--- config.mk ---
export PLATFORM = ihp-sg13g2
export DESIGN_NAME = ring_mem_responder
export DESIGN_NICKNAME = d
export VERILOG_FILES = /design/src/rtl/ring_mem_responder.sv
export SDC_FILE = /design/constraint.sdc
export NUM_CORES = 2
export LEC_CHECK = 0
export ABC_CLOCK_PERIOD_IN_PS = 3600
export BUFFER_PORTS_ARGS = -buffer_cell sg13g2_buf_2
export CORE_ASPECT_RATIO = 0.5
export CORE_MARGIN = 22
export CORE_UTILIZATION = 50
export DETAILED_ROUTE_END_ITERATION = 8
export HOLD_SLACK_MARGIN = 0.02
export PLACE_DENSITY = 0.79
export RECOVER_POWER = 50
export SLEW_MARGIN = 20
export SYNTH_ARGS = -nofsm -noshare
export SYNTH_HDL_FRONTEND = slang
export SYNTH_SLANG_ARGS = --single-unit
--- constraint.sdc ---
create_clock -name QClk -period 3.6 [get_ports QClk]
set_clock_uncertainty 0.2 [all_clocks]
set_input_delay 0 -clock QClk [delete_from_list [all_inputs] [get_ports QClk]]
set_output_delay 0 -clock QClk [all_outputs]
set_load 0.005 [all_outputs]
--- src/rtl/ring_mem_responder.sv ---
// ring_mem_responder: ring stop with a 64x32 local memory.
// Request and response rings both pass through two register stages (Q500->Q501->Q502).
// A request is consumed when it is addressed to this stop, is a RD or WR, and the
// response FIFO has room. A consumed request:
//   - leaves an invalidated slot on the request ring;
//   - accesses memory;
//   - queues a response in a 4-entry FIFO.
// The FIFO head is placed into the next empty response-ring slot.
// Optional build macro RING_RSP_ADDR_CHK_EN: targeted requests with Address[23:8]!=0
// skip memory and return 32'hBADA_DD00. When the macro is undefined, those bits are
// ignored and the memory aliases.
module ring_mem_responder (
   input  logic        QClk,
   input  logic        RstQnnnH,
   input  logic [7:0]  CoreID,
   input  logic        RingReqInValidQ500H,
   input  logic [9:0]  RingReqInRequestorQ500H,
   input  logic [2:0]  RingReqInOpcodeQ500H,
   input  logic [31:0] RingReqInAddressQ500H,
   input  logic [31:0] RingReqInDataQ500H,
   input  logic        RingRspInValidQ500H,
   input  logic [9:0]  RingRspInRequestorQ500H,
   input  logic [2:0]  RingRspInOpcodeQ500H,
   input  logic [31:0] RingRspInAddressQ500H,
   input  logic [31:0] RingRspInDataQ500H,
   output logic        RingReqOutValidQ502H,
   output logic [9:0]  RingReqOutRequestorQ502H,
   output logic [2:0]  RingReqOutOpcodeQ502H,
   output logic [31:0] RingReqOutAddressQ502H,
   output logic [31:0] RingReqOutDataQ502H,
   output logic        RingRspOutValidQ502H,
   output logic [9:0]  RingRspOutRequestorQ502H,
   output logic [2:0]  RingRspOutOpcodeQ502H,
   output logic [31:0] RingRspOutAddressQ502H,
   output logic [31:0] RingRspOutDataQ502H
);

   localparam logic [2:0] OP_RD     = 3'd1;
   localparam logic [2:0] OP_WR     = 3'd2;
   localparam logic [2:0] OP_RD_RSP = 3'd3;
   localparam logic [2:0] OP_WR_RSP = 3'd4;
`ifdef RING_RSP_ADDR_CHK_EN
   localparam logic [31:0] ADDR_ERR_DATA = 32'hBADA_DD00;
`endif

   logic [31:0] mem [64];

   logic        req_v_q501;
   logic [9:0]  req_rqr_q501;
   logic [2:0]  req_op_q501;
   logic [31:0] req_addr_q501;
   logic [31:0] req_data_q501;
   logic        rsp_v_q501;
   logic [9:0]  rsp_rqr_q501;
   logic [2:0]  rsp_op_q501;
   logic [31:0] rsp_addr_q501;
   logic [31:0] rsp_data_q501;
   logic        wr_en_q501;
   logic [5:0]  wr_idx_q501;
   logic [31:0] wr_data_q501;

   logic [9:0]  fifo_rqr  [4];
   logic [2:0]  fifo_op   [4];
   logic [31:0] fifo_addr [4];
   logic [31:0] fifo_data [4];
   logic [1:0]  wr_ptr;
   logic [1:0]  rd_ptr;
   logic [2:0]  fifo_cnt;

   logic        pop;
   logic        consume;
   logic        is_wr;
   logic        addr_err;
   logic [5:0]  idx;
   logic [31:0] rd_data;
   logic [31:0] push_data;

   // Consume decision for the Q500 request; room counts the pop happening this same cycle.
   always_comb begin
      pop      = 1'b0;
      consume  = 1'b0;
      is_wr    = (RingReqInOpcodeQ500H == OP_WR);
      addr_err = 1'b0;
      idx      = RingReqInAddressQ500H[7:2];
      rd_data  = mem[idx];
      pop      = !rsp_v_q501 && (fifo_cnt != 3'd0);
      consume  = RingReqInValidQ500H
                 && (RingReqInAddressQ500H[31:24] == CoreID)
                 && ((RingReqInOpcodeQ500H == OP_RD) || is_wr)
                 && ((fifo_cnt != 3'd4) || pop);
`ifdef RING_RSP_ADDR_CHK_EN
      addr_err = |RingReqInAddressQ500H[23:8];
`endif
      // The previous request's write lands at the end of this cycle; forward it.
      if (wr_en_q501 && (wr_idx_q501 == idx)) rd_data = wr_data_q501;
      push_data = is_wr ? RingReqInDataQ500H : rd_data;
`ifdef RING_RSP_ADDR_CHK_EN
      if (addr_err) push_data = ADDR_ERR_DATA;
`endif
   end

   // Ring pipeline, pending memory write and FIFO pointers.
   always_ff @(posedge QClk) begin
      if (RstQnnnH) begin
         req_v_q501               <= 1'b0;
         req_rqr_q501             <= '0;
         req_op_q501              <= '0;
         req_addr_q501            <= '0;
         req_data_q501            <= '0;
         rsp_v_q501               <= 1'b0;
         rsp_rqr_q501             <= '0;
         rsp_op_q501              <= '0;
         rsp_addr_q501            <= '0;
         rsp_data_q501            <= '0;
         wr_en_q501               <= 1'b0;
         wr_idx_q501              <= '0;
         wr_data_q501             <= '0;
         RingReqOutValidQ502H     <= 1'b0;
         RingReqOutRequestorQ502H <= '0;
         RingReqOutOpcodeQ502H    <= '0;
         RingReqOutAddressQ502H   <= '0;
         RingReqOutDataQ502H      <= '0;
         RingRspOutValidQ502H     <= 1'b0;
         RingRspOutRequestorQ502H <= '0;
         RingRspOutOpcodeQ502H    <= '0;
         RingRspOutAddressQ502H   <= '0;
         RingRspOutDataQ502H      <= '0;
         wr_ptr                   <= '0;
         rd_ptr                   <= '0;
         fifo_cnt                 <= '0;
      end else begin
         req_v_q501    <= RingReqInValidQ500H && !consume;
         req_rqr_q501  <= RingReqInRequestorQ500H;
         req_op_q501   <= RingReqInOpcodeQ500H;
         req_addr_q501 <= RingReqInAddressQ500H;
         req_data_q501 <= RingReqInDataQ500H;
         rsp_v_q501    <= RingRspInValidQ500H;
         rsp_rqr_q501  <= RingRspInRequestorQ500H;
         rsp_op_q501   <= RingRspInOpcodeQ500H;
         rsp_addr_q501 <= RingRspInAddressQ500H;
         rsp_data_q501 <= RingRspInDataQ500H;
         wr_en_q501    <= consume && is_wr && !addr_err;
         wr_idx_q501   <= idx;
         wr_data_q501  <= RingReqInDataQ500H;

         RingReqOutValidQ502H     <= req_v_q501;
         RingReqOutRequestorQ502H <= req_rqr_q501;
         RingReqOutOpcodeQ502H    <= req_op_q501;
         RingReqOutAddressQ502H   <= req_addr_q501;
         RingReqOutDataQ502H      <= req_data_q501;
         if (pop) begin
            RingRspOutValidQ502H     <= 1'b1;
            RingRspOutRequestorQ502H <= fifo_rqr[rd_ptr];
            RingRspOutOpcodeQ502H    <= fifo_op[rd_ptr];
            RingRspOutAddressQ502H   <= fifo_addr[rd_ptr];
            RingRspOutDataQ502H      <= fifo_data[rd_ptr];
         end else begin
            RingRspOutValidQ502H     <= rsp_v_q501;
            RingRspOutRequestorQ502H <= rsp_rqr_q501;
            RingRspOutOpcodeQ502H    <= rsp_op_q501;
            RingRspOutAddressQ502H   <= rsp_addr_q501;
            RingRspOutDataQ502H      <= rsp_data_q501;
         end

         if (consume) wr_ptr <= wr_ptr + 2'd1;
         if (pop)     rd_ptr <= rd_ptr + 2'd1;
         fifo_cnt <= fifo_cnt + {2'b00, consume} - {2'b00, pop};
      end
   end

   // Response FIFO storage; contents are don't-care until the pointers cover them.
   always_ff @(posedge QClk) begin
      if (consume && !RstQnnnH) begin
         fifo_rqr[wr_ptr]  <= RingReqInRequestorQ500H;
         fifo_op[wr_ptr]   <= is_wr ? OP_WR_RSP : OP_RD_RSP;
         fifo_addr[wr_ptr] <= RingReqInAddressQ500H;
         fifo_data[wr_ptr] <= push_data;
      end
   end

   // Local memory; contents deliberately survive reset.
   always_ff @(posedge QClk) begin
      if (wr_en_q501) mem[wr_idx_q501] <= wr_data_q501;
   end

endmodule

Word level (Yosys, flattened, before mapping)
Memory sizes are Yosys's and may differ from the RTL's. A register that Yosys moved wholly into a read port is not among the register bits.
Cells that the tools add are included.
{"block": "word_totals", "in_bits": 166, "register_bits": 326, "ramBits": 2356, "n_memories": 5, "output_inout_bits": 156}
{"block": "classes", "eq_ne": 5, "n_mux": 20, "n_addsub": 4, "n_reduce_logical": 14}
{"memory": "mem", "depth": 64, "width": 32, "rd": 1, "rd_clocked_by_memory_dff": 0, "wr": 1, "line_no": "46", "source": "logic [31:0] mem [64];"}
{"memory": "fifo_addr", "depth": 4, "width": 32, "rd": 1, "rd_clocked_by_memory_dff": 1, "wr": 1, "line_no": "64", "source": "logic [31:0] fifo_addr [4];"}
{"memory": "fifo_data", "depth": 4, "width": 32, "rd": 1, "rd_clocked_by_memory_dff": 1, "wr": 1, "line_no": "65", "source": "logic [31:0] fifo_data [4];"}
{"memory": "fifo_rqr", "depth": 4, "width": 10, "rd": 1, "rd_clocked_by_memory_dff": 1, "wr": 1, "line_no": "62", "source": "logic [9:0] fifo_rqr [4];"}
{"memory": "fifo_op", "depth": 4, "width": 3, "rd": 1, "rd_clocked_by_memory_dff": 1, "wr": 1, "line_no": "63", "source": "logic [2:0] fifo_op [4];"}
{"op": "$mux W32", "n": 4}
{"op": "$mux W2", "n": 8}
{"op": "$mux W10", "n": 1}
{"op": "$eq A8 B8 Y1", "n": 1}
{"op": "$logic_and A1 B1 Y1", "n": 8}
{"op": "$eq A6 B6 Y1", "n": 1}
{"op": "$mux W3", "n": 2}
{"op": "$mux W1", "n": 5}
{"op": "$add A2 B1 Y2 const B", "n": 2}
{"op": "$add A3 B1 Y3", "n": 1}
{"op": "$eq A3 B1 Y1 const B", "n": 1}
{"op": "$eq A3 B2 Y1 const B", "n": 1}
{"op": "$logic_not A1 Y1", "n": 3}
{"op": "$ne A3 B3 Y1 const B", "n": 1}
{"op": "$reduce_bool A3 Y1", "n": 1}
{"op": "$sub A3 B1 Y3", "n": 1}
{"op": "$logic_or A1 B1 Y1", "n": 2}

Longest topological paths before layout
{"block": "logic_depth", "depth_word": 7, "depth_mapped": 14}

Worst setup path before layout
Ideal clock, no wire load.
{"block": "synth_path", "path_type": "flip-flop to flip-flop", "start": "register fifo_cnt[0]", "end": "memory fifo_data[1][1]", "arrival_time_ns": 1.430, "t_required_ns": 3.278, "setup_ns": 0.122, "path_slack_ns": 1.848, "path_stages_with_launch": 14, "cell_sequence": "dfrbpq_1 > buf_4 > or2_1 > buf_2 > o21ai_1 > nor4_2 > buf_8 > nor2b_2 > buf_8 > and3_1 > buf_2 > buf_8 > buf_8 > mux2_1"}
{"block": "synth_between", "elab_chain_cells": 7, "elab_cells_between_ends": 8}
{"element": "start: declaration", "line_no": "68", "source": "logic [2:0] fifo_cnt;"}
{"element": "start signal: assignment", "line_no": "167", "source": "fifo_cnt <= fifo_cnt + {2'b00, consume} - {2'b00, pop};"}
{"element": "$reduce_bool A3 Y1", "line_no": "86", "source": "pop = !rsp_v_q501 && (fifo_cnt != 3'd0);"}
{"element": "$logic_and A1 B1 Y1", "line_no": "86"}
{"element": "$logic_or A1 B1 Y1 *", "line_no": "90", "source": "&& ((fifo_cnt != 3'd4) || pop);"}
{"element": "$logic_and A1 B1 Y1 *", "line_no": "90"}
{"element": "$logic_and A1 B1 Y1 *", "line_no": "173", "source": "if (consume && !RstQnnnH) begin"}
{"element": "$mux W1 *", "line_no": "173"}
{"element": "$mux W1 (not written as such) *", "line_no": "177", "source": "fifo_data[wr_ptr] <= push_data;"}
{"element": "end: declaration", "line_no": "65"}
Every way passes the cells marked *; elsewhere a longest branch is shown, timed or not.

Final worst setup path
{"block": "layout_path", "start": "input port RingReqInOpcodeQ500H[0]", "end": "memory fifo_rqr[2][6]"}
{"block": "layout_between", "elab_chain_cells": 7, "elab_cells_between_ends": 8}
{"element": "start: declaration", "line_no": "18", "source": "input logic [2:0] RingReqInOpcodeQ500H,"}
{"element": "$eq A3 B1 Y1 or $eq A3 B2 Y1 (tied branches)", "line_no": "89, 82"}
{"element": "$logic_or A1 B1 Y1 *", "line_no": "89", "source": "&& ((RingReqInOpcodeQ500H == OP_RD) || is_wr)"}
{"element": "$logic_and A1 B1 Y1 *", "line_no": "89"}
{"element": "$logic_and A1 B1 Y1 *", "line_no": "90"}
{"element": "$logic_and A1 B1 Y1 *", "line_no": "173"}
{"element": "$mux W1 *", "line_no": "173"}
{"element": "$mux W1 (not written as such) *", "line_no": "174", "source": "fifo_rqr[wr_ptr] <= RingReqInRequestorQ500H;"}
{"element": "end: declaration", "line_no": "62"}
Marked as above.

==> reports/summary.log <==
[setup_path] maximum fanout along the worst path 8
[global_route] largest net degree at the start of global routing 9
[floorplanning] Well Taps 0
[yosys] number of flip-flops and latches in the synthesized netlist 2674
[cts] Root Buffer buf_16
[placed_design] buffers added on ports 321
[drt] routed length on Metal2 252100 um
[setup_path] Crit. End Element register
[floorplanning] I/O pin total 322
[yosys] biggest area contributors in the synthesized netlist dfrbpq_1 59%, mux2_1 19%, mux4_1 8.4%
[global_route] number of global-route vias before repair 82454
[sta] Period minus WS final 3.611 ns
[drt] DRT antenna net count 0
[sta] max-slew headroom at the worst pin 56.09%
[pwr] logic gate share of total power 4.8%
[cts] Clock Latency Late Sink 0.45 ns
[yosys] summed instance area of the synthesized netlist 0.2213 mm^2
[run] max-cap violations 0
[cts] CTS Hold Bufs 332
[drt] first-pass iteration count of the detailed router 7
[global_route] Metal4 track demand over resource in global routing 0.7761%
[placed_design] global placer's final weighted congestion 0.5485
[yosys] most common flop cell mapped by yosys dfrbpq_1
[global_route] grt Metal3 use 21.17%
[setup_path] required time reported for the critical path endpoint 3.72 ns
[pwr] overall power 71.86 mW
[floorplanning] total number of placement rows 124
[floorplanning] Die Wd 984.8 um
[finish] fill cell total of the finished layout 19791
[finish] share of layout cells above drive strength 1 6.145%
[global_route] leftover overflow at the end of global routing 0
[drt] drt initial violations 4927
[drt] wire length on Metal3 237400 um
[drt] routed wire length per instance 41.31 um
[cts] CTS tree done
[drt] total number of vias 78648
[worst_hold_path] worst hold path class reg2reg
[sta] transition time at the pin with the least slew margin 1.101 ns
[cts] number of H-tree levels 6
[cts] Bufs on Longest Clock Path 4
[setup_path] signal arrival time at the worst endpoint 3.73 ns
[pwr] Int Pwr 60.52 mW
[drt] final wirelength 515700 um
[sta] final setup TNS -0.01624 ns
[run_status] run status finished with violations
[yosys] post-synthesis sequential area ratio 59.20%
[placed_design] detailed placement HPWL 378600 um
[yosys] YS warnings 1
[cts] register clock-pin slew on the reported worst setup and hold paths 0.03 ns
[pwr] power density normalized to cell area 268.4 mW/mm^2
[floorplanning] Die H 514.4 um
[sta] minimum setup slack in the final design -0.01122 ns
[yosys] Post-Syn Area per Cell 26.12 um^2
[cts] total CTS buffers 408
[run_status] violations in the final reports setup timing
[pwr] Net Sw Frac 15.76%
[placed_design] placed cell count 11691
[global_route] global-route track usage on Metal2 29.07%
[placed_design] post-placement worst setup slack 0.4060 ns
[drt] wire length on Metal4 23880 um
[finish] layout overhead on the synthesized area 20.99%
[floorplanning] core area 0.4407 mm^2
[global_route] number of antenna violations at the first check in global routing 3
[sta] max-slew violation count 0
[yosys] cell count after synthesis 8471
[floorplanning] initial core utilization 50.21%
[sta] count of final hold-check violations 0
[finish] post-layout net count 12599
[yosys] most common cell in the synthesized netlist dfrbpq_1
[pwr] NetSw 11.33 mW
[global_route] GRT Resource Usage Total 12.61%
[yosys] post-synthesis cell type count 41
[cts] number of buffers inserted by post-CTS setup repair 0
[setup_path] critical path startpoint category primary input
[sta] pins over their fanout limit 0
[yosys] cell accounting for the most synthesized area dfrbpq_1
[floorplanning] die area 0.5066 mm^2
[sta] Post-Route Hold Slack 0.05402 ns
[pwr] Max IR drop VDD 9.466 mV
[yosys] Post-synth top cells 2674 x dfrbpq_1, 2365 x mux2_1, 488 x mux4_1
[pwr] power share of the sequential group 56.5%
[drt] detailed-route vias per instance 6.300
[cts] Resized Gates After CTS 0
[pwr] static power due to leakage 12860 nW
[sta] achievable frequency 276.9 MHz
[yosys] post-synth top area share 59.20%
[sta] setup repair after global routing missed its margin no
[pwr] Clk network pwr share 38.7%
[sta] number of setup violations in the final report 3
[global_route] wire length of the first global-routing pass 729500 um
[setup_path] Setup Crit Path Kind in2reg
[finish] Post-Layout Cell Count 12483
[sta] Final period util 100.3%
[cts] clock tree sinks 2674
[drt] DRC viols 0
[global_route] GR peak layer Metal2
[placed cells by master (no fill, tap or decap), types with 14 or more instances in the layout]
| cell type | netlist | routed |
|---|---|---|
| tiehi | 1 | 2674 |
| a22oi_1 | 93 | 93 |
| a21oi_1 | 158 | 158 |
| and3_1 | 20 | 20 |
| a221oi_1 | 80 | 80 |
| buf_4 | 108 | 17 |
| nor4_1 | 35 | 35 |
| dfrbpq_1 | 2674 | 2674 |
| nand2b_1 | 177 | 177 |
| nor3_1 | 20 | 20 |
| buf_16 | 12 | 458 |
| nand3_1 | 66 | 66 |
| nor2_1 | 238 | 238 |
| buf_1 | 446 | 1247 |
| nand2_1 | 328 | 328 |
| nand4_1 | 30 | 30 |
| inv_1 | 19 | 19 |
| mux4_1 | 488 | 488 |
| o21ai_1 | 284 | 284 |
| xnor2_1 | 19 | 19 |
| buf_2 | 301 | 269 |
| mux2_1 | 2365 | 2365 |
| a21o_1 | 14 | 14 |
| dlygate4sd3_1 | 0 | 332 |
| or2_1 | 45 | 45 |
| nor2b_1 | 265 | 266 |
| and2_1 | 22 | 22 |
[through the flow]
step	util [%]	instance area, um^2
2_1_floorplan	-	240700
3_3_place_gp	54.92	242100
3_5_place_dp	54.92	242100
4_1_cts	60.87	268300
5_1_grt	60.75	267700
6_report	60.75	267800
[path summary, 6_finish.rpt]
| kind | startpoint | end | slack (ns) | cells past startpoint |
|---|---|---|---|---|
| worst min-delay path | req_rqr_q501[2] | RingReqOutRequestorQ502H[2] | 0.05 | 1 |
| worst min register to register | req_rqr_q501[2] | RingReqOutRequestorQ502H[2] | 0.05 | 1 |
| worst max register to register | req_addr_q501[3] | mem[31][25] | 0.29 | 5 |
| worst max-delay path | RingReqInOpcodeQ500H[0] | fifo_rqr[2][6] | -0.01 | 15 |
[cells by family after synthesis]
kind of cell	synth area share, %
other cells	0.003280
mux	27.79
compound gates	2.906
buf+inv	5.055
flops	59.20
simple gates	4.910
xor+xnor	0.1377
[power by group through the flow]
stage / registers (mW) / logic (mW) / clock network (mW)
6_report: 40.6 / 3.44 / 27.8
5_1_grt: 40.6 / 3.65 / 28.7
4_1_cts: 40.6 / 3.32 / 27.6
3_5_place_dp: 40.9 / 3.08 / 0
3_3_place_gp: 40.9 / 3.05 / 0
2_1_floorplan: 40.8 / 2.34 / 0
[sequential cells by signal, indices dropped and copies added (netlist names), 8 cells and up, named ones only]
| name | count |
|---|---|
| fifo_op | 8 |
| rsp_rqr_q501 | 10 |
| RingRspOutDataQ502H | 32 |
| mem | 2048 |
| RingRspOutRequestorQ502H | 10 |
| rsp_addr_q501 | 32 |
| wr_data_q501 | 32 |
| fifo_addr | 128 |
| RingReqOutDataQ502H | 32 |
| RingReqOutRequestorQ502H | 10 |
| RingRspOutAddressQ502H | 32 |
| req_rqr_q501 | 10 |
| fifo_data | 128 |
| fifo_rqr | 40 |
| RingReqOutAddressQ502H | 32 |
| req_addr_q501 | 32 |
| rsp_data_q501 | 32 |
[cell type report]
cell class                 instances  area [um^2]  share of cell area, %
sequential                      2674       131000                  48.92
multi-input combinational       4782        79100                  29.54
clock buffer                     458        20770                  7.759
tie                             2674        19410                  7.248
timing repair buffer            1873        17350                  6.479
inverter                          20        110.7                0.04134
antenna                            2        10.89               0.004066
[per-layer routing]
layer,up-vias,share of wire (%)
Metal5,-,0.44
Metal4,126,4.6
Metal3,2552,46
Metal2,37706,49
Metal1,38264,-
[worst max-delay path: stages]
cell and delay [ns]:
dlygate4sd3_1 0.37, dlygate4sd3_1 0.39, buf_1 0.09, dlygate4sd3_1 0.42, xor2_1 0.11, nand4_1 0.20
nor4_2 0.25, nor2b_1 0.16, dlygate4sd3_1 0.41, buf_1 0.16, and3_1 0.30, buf_1 0.17
buf_1 0.21, buf_1 0.26, mux2_1 0.22
Power figures use the tool's default switching activity.
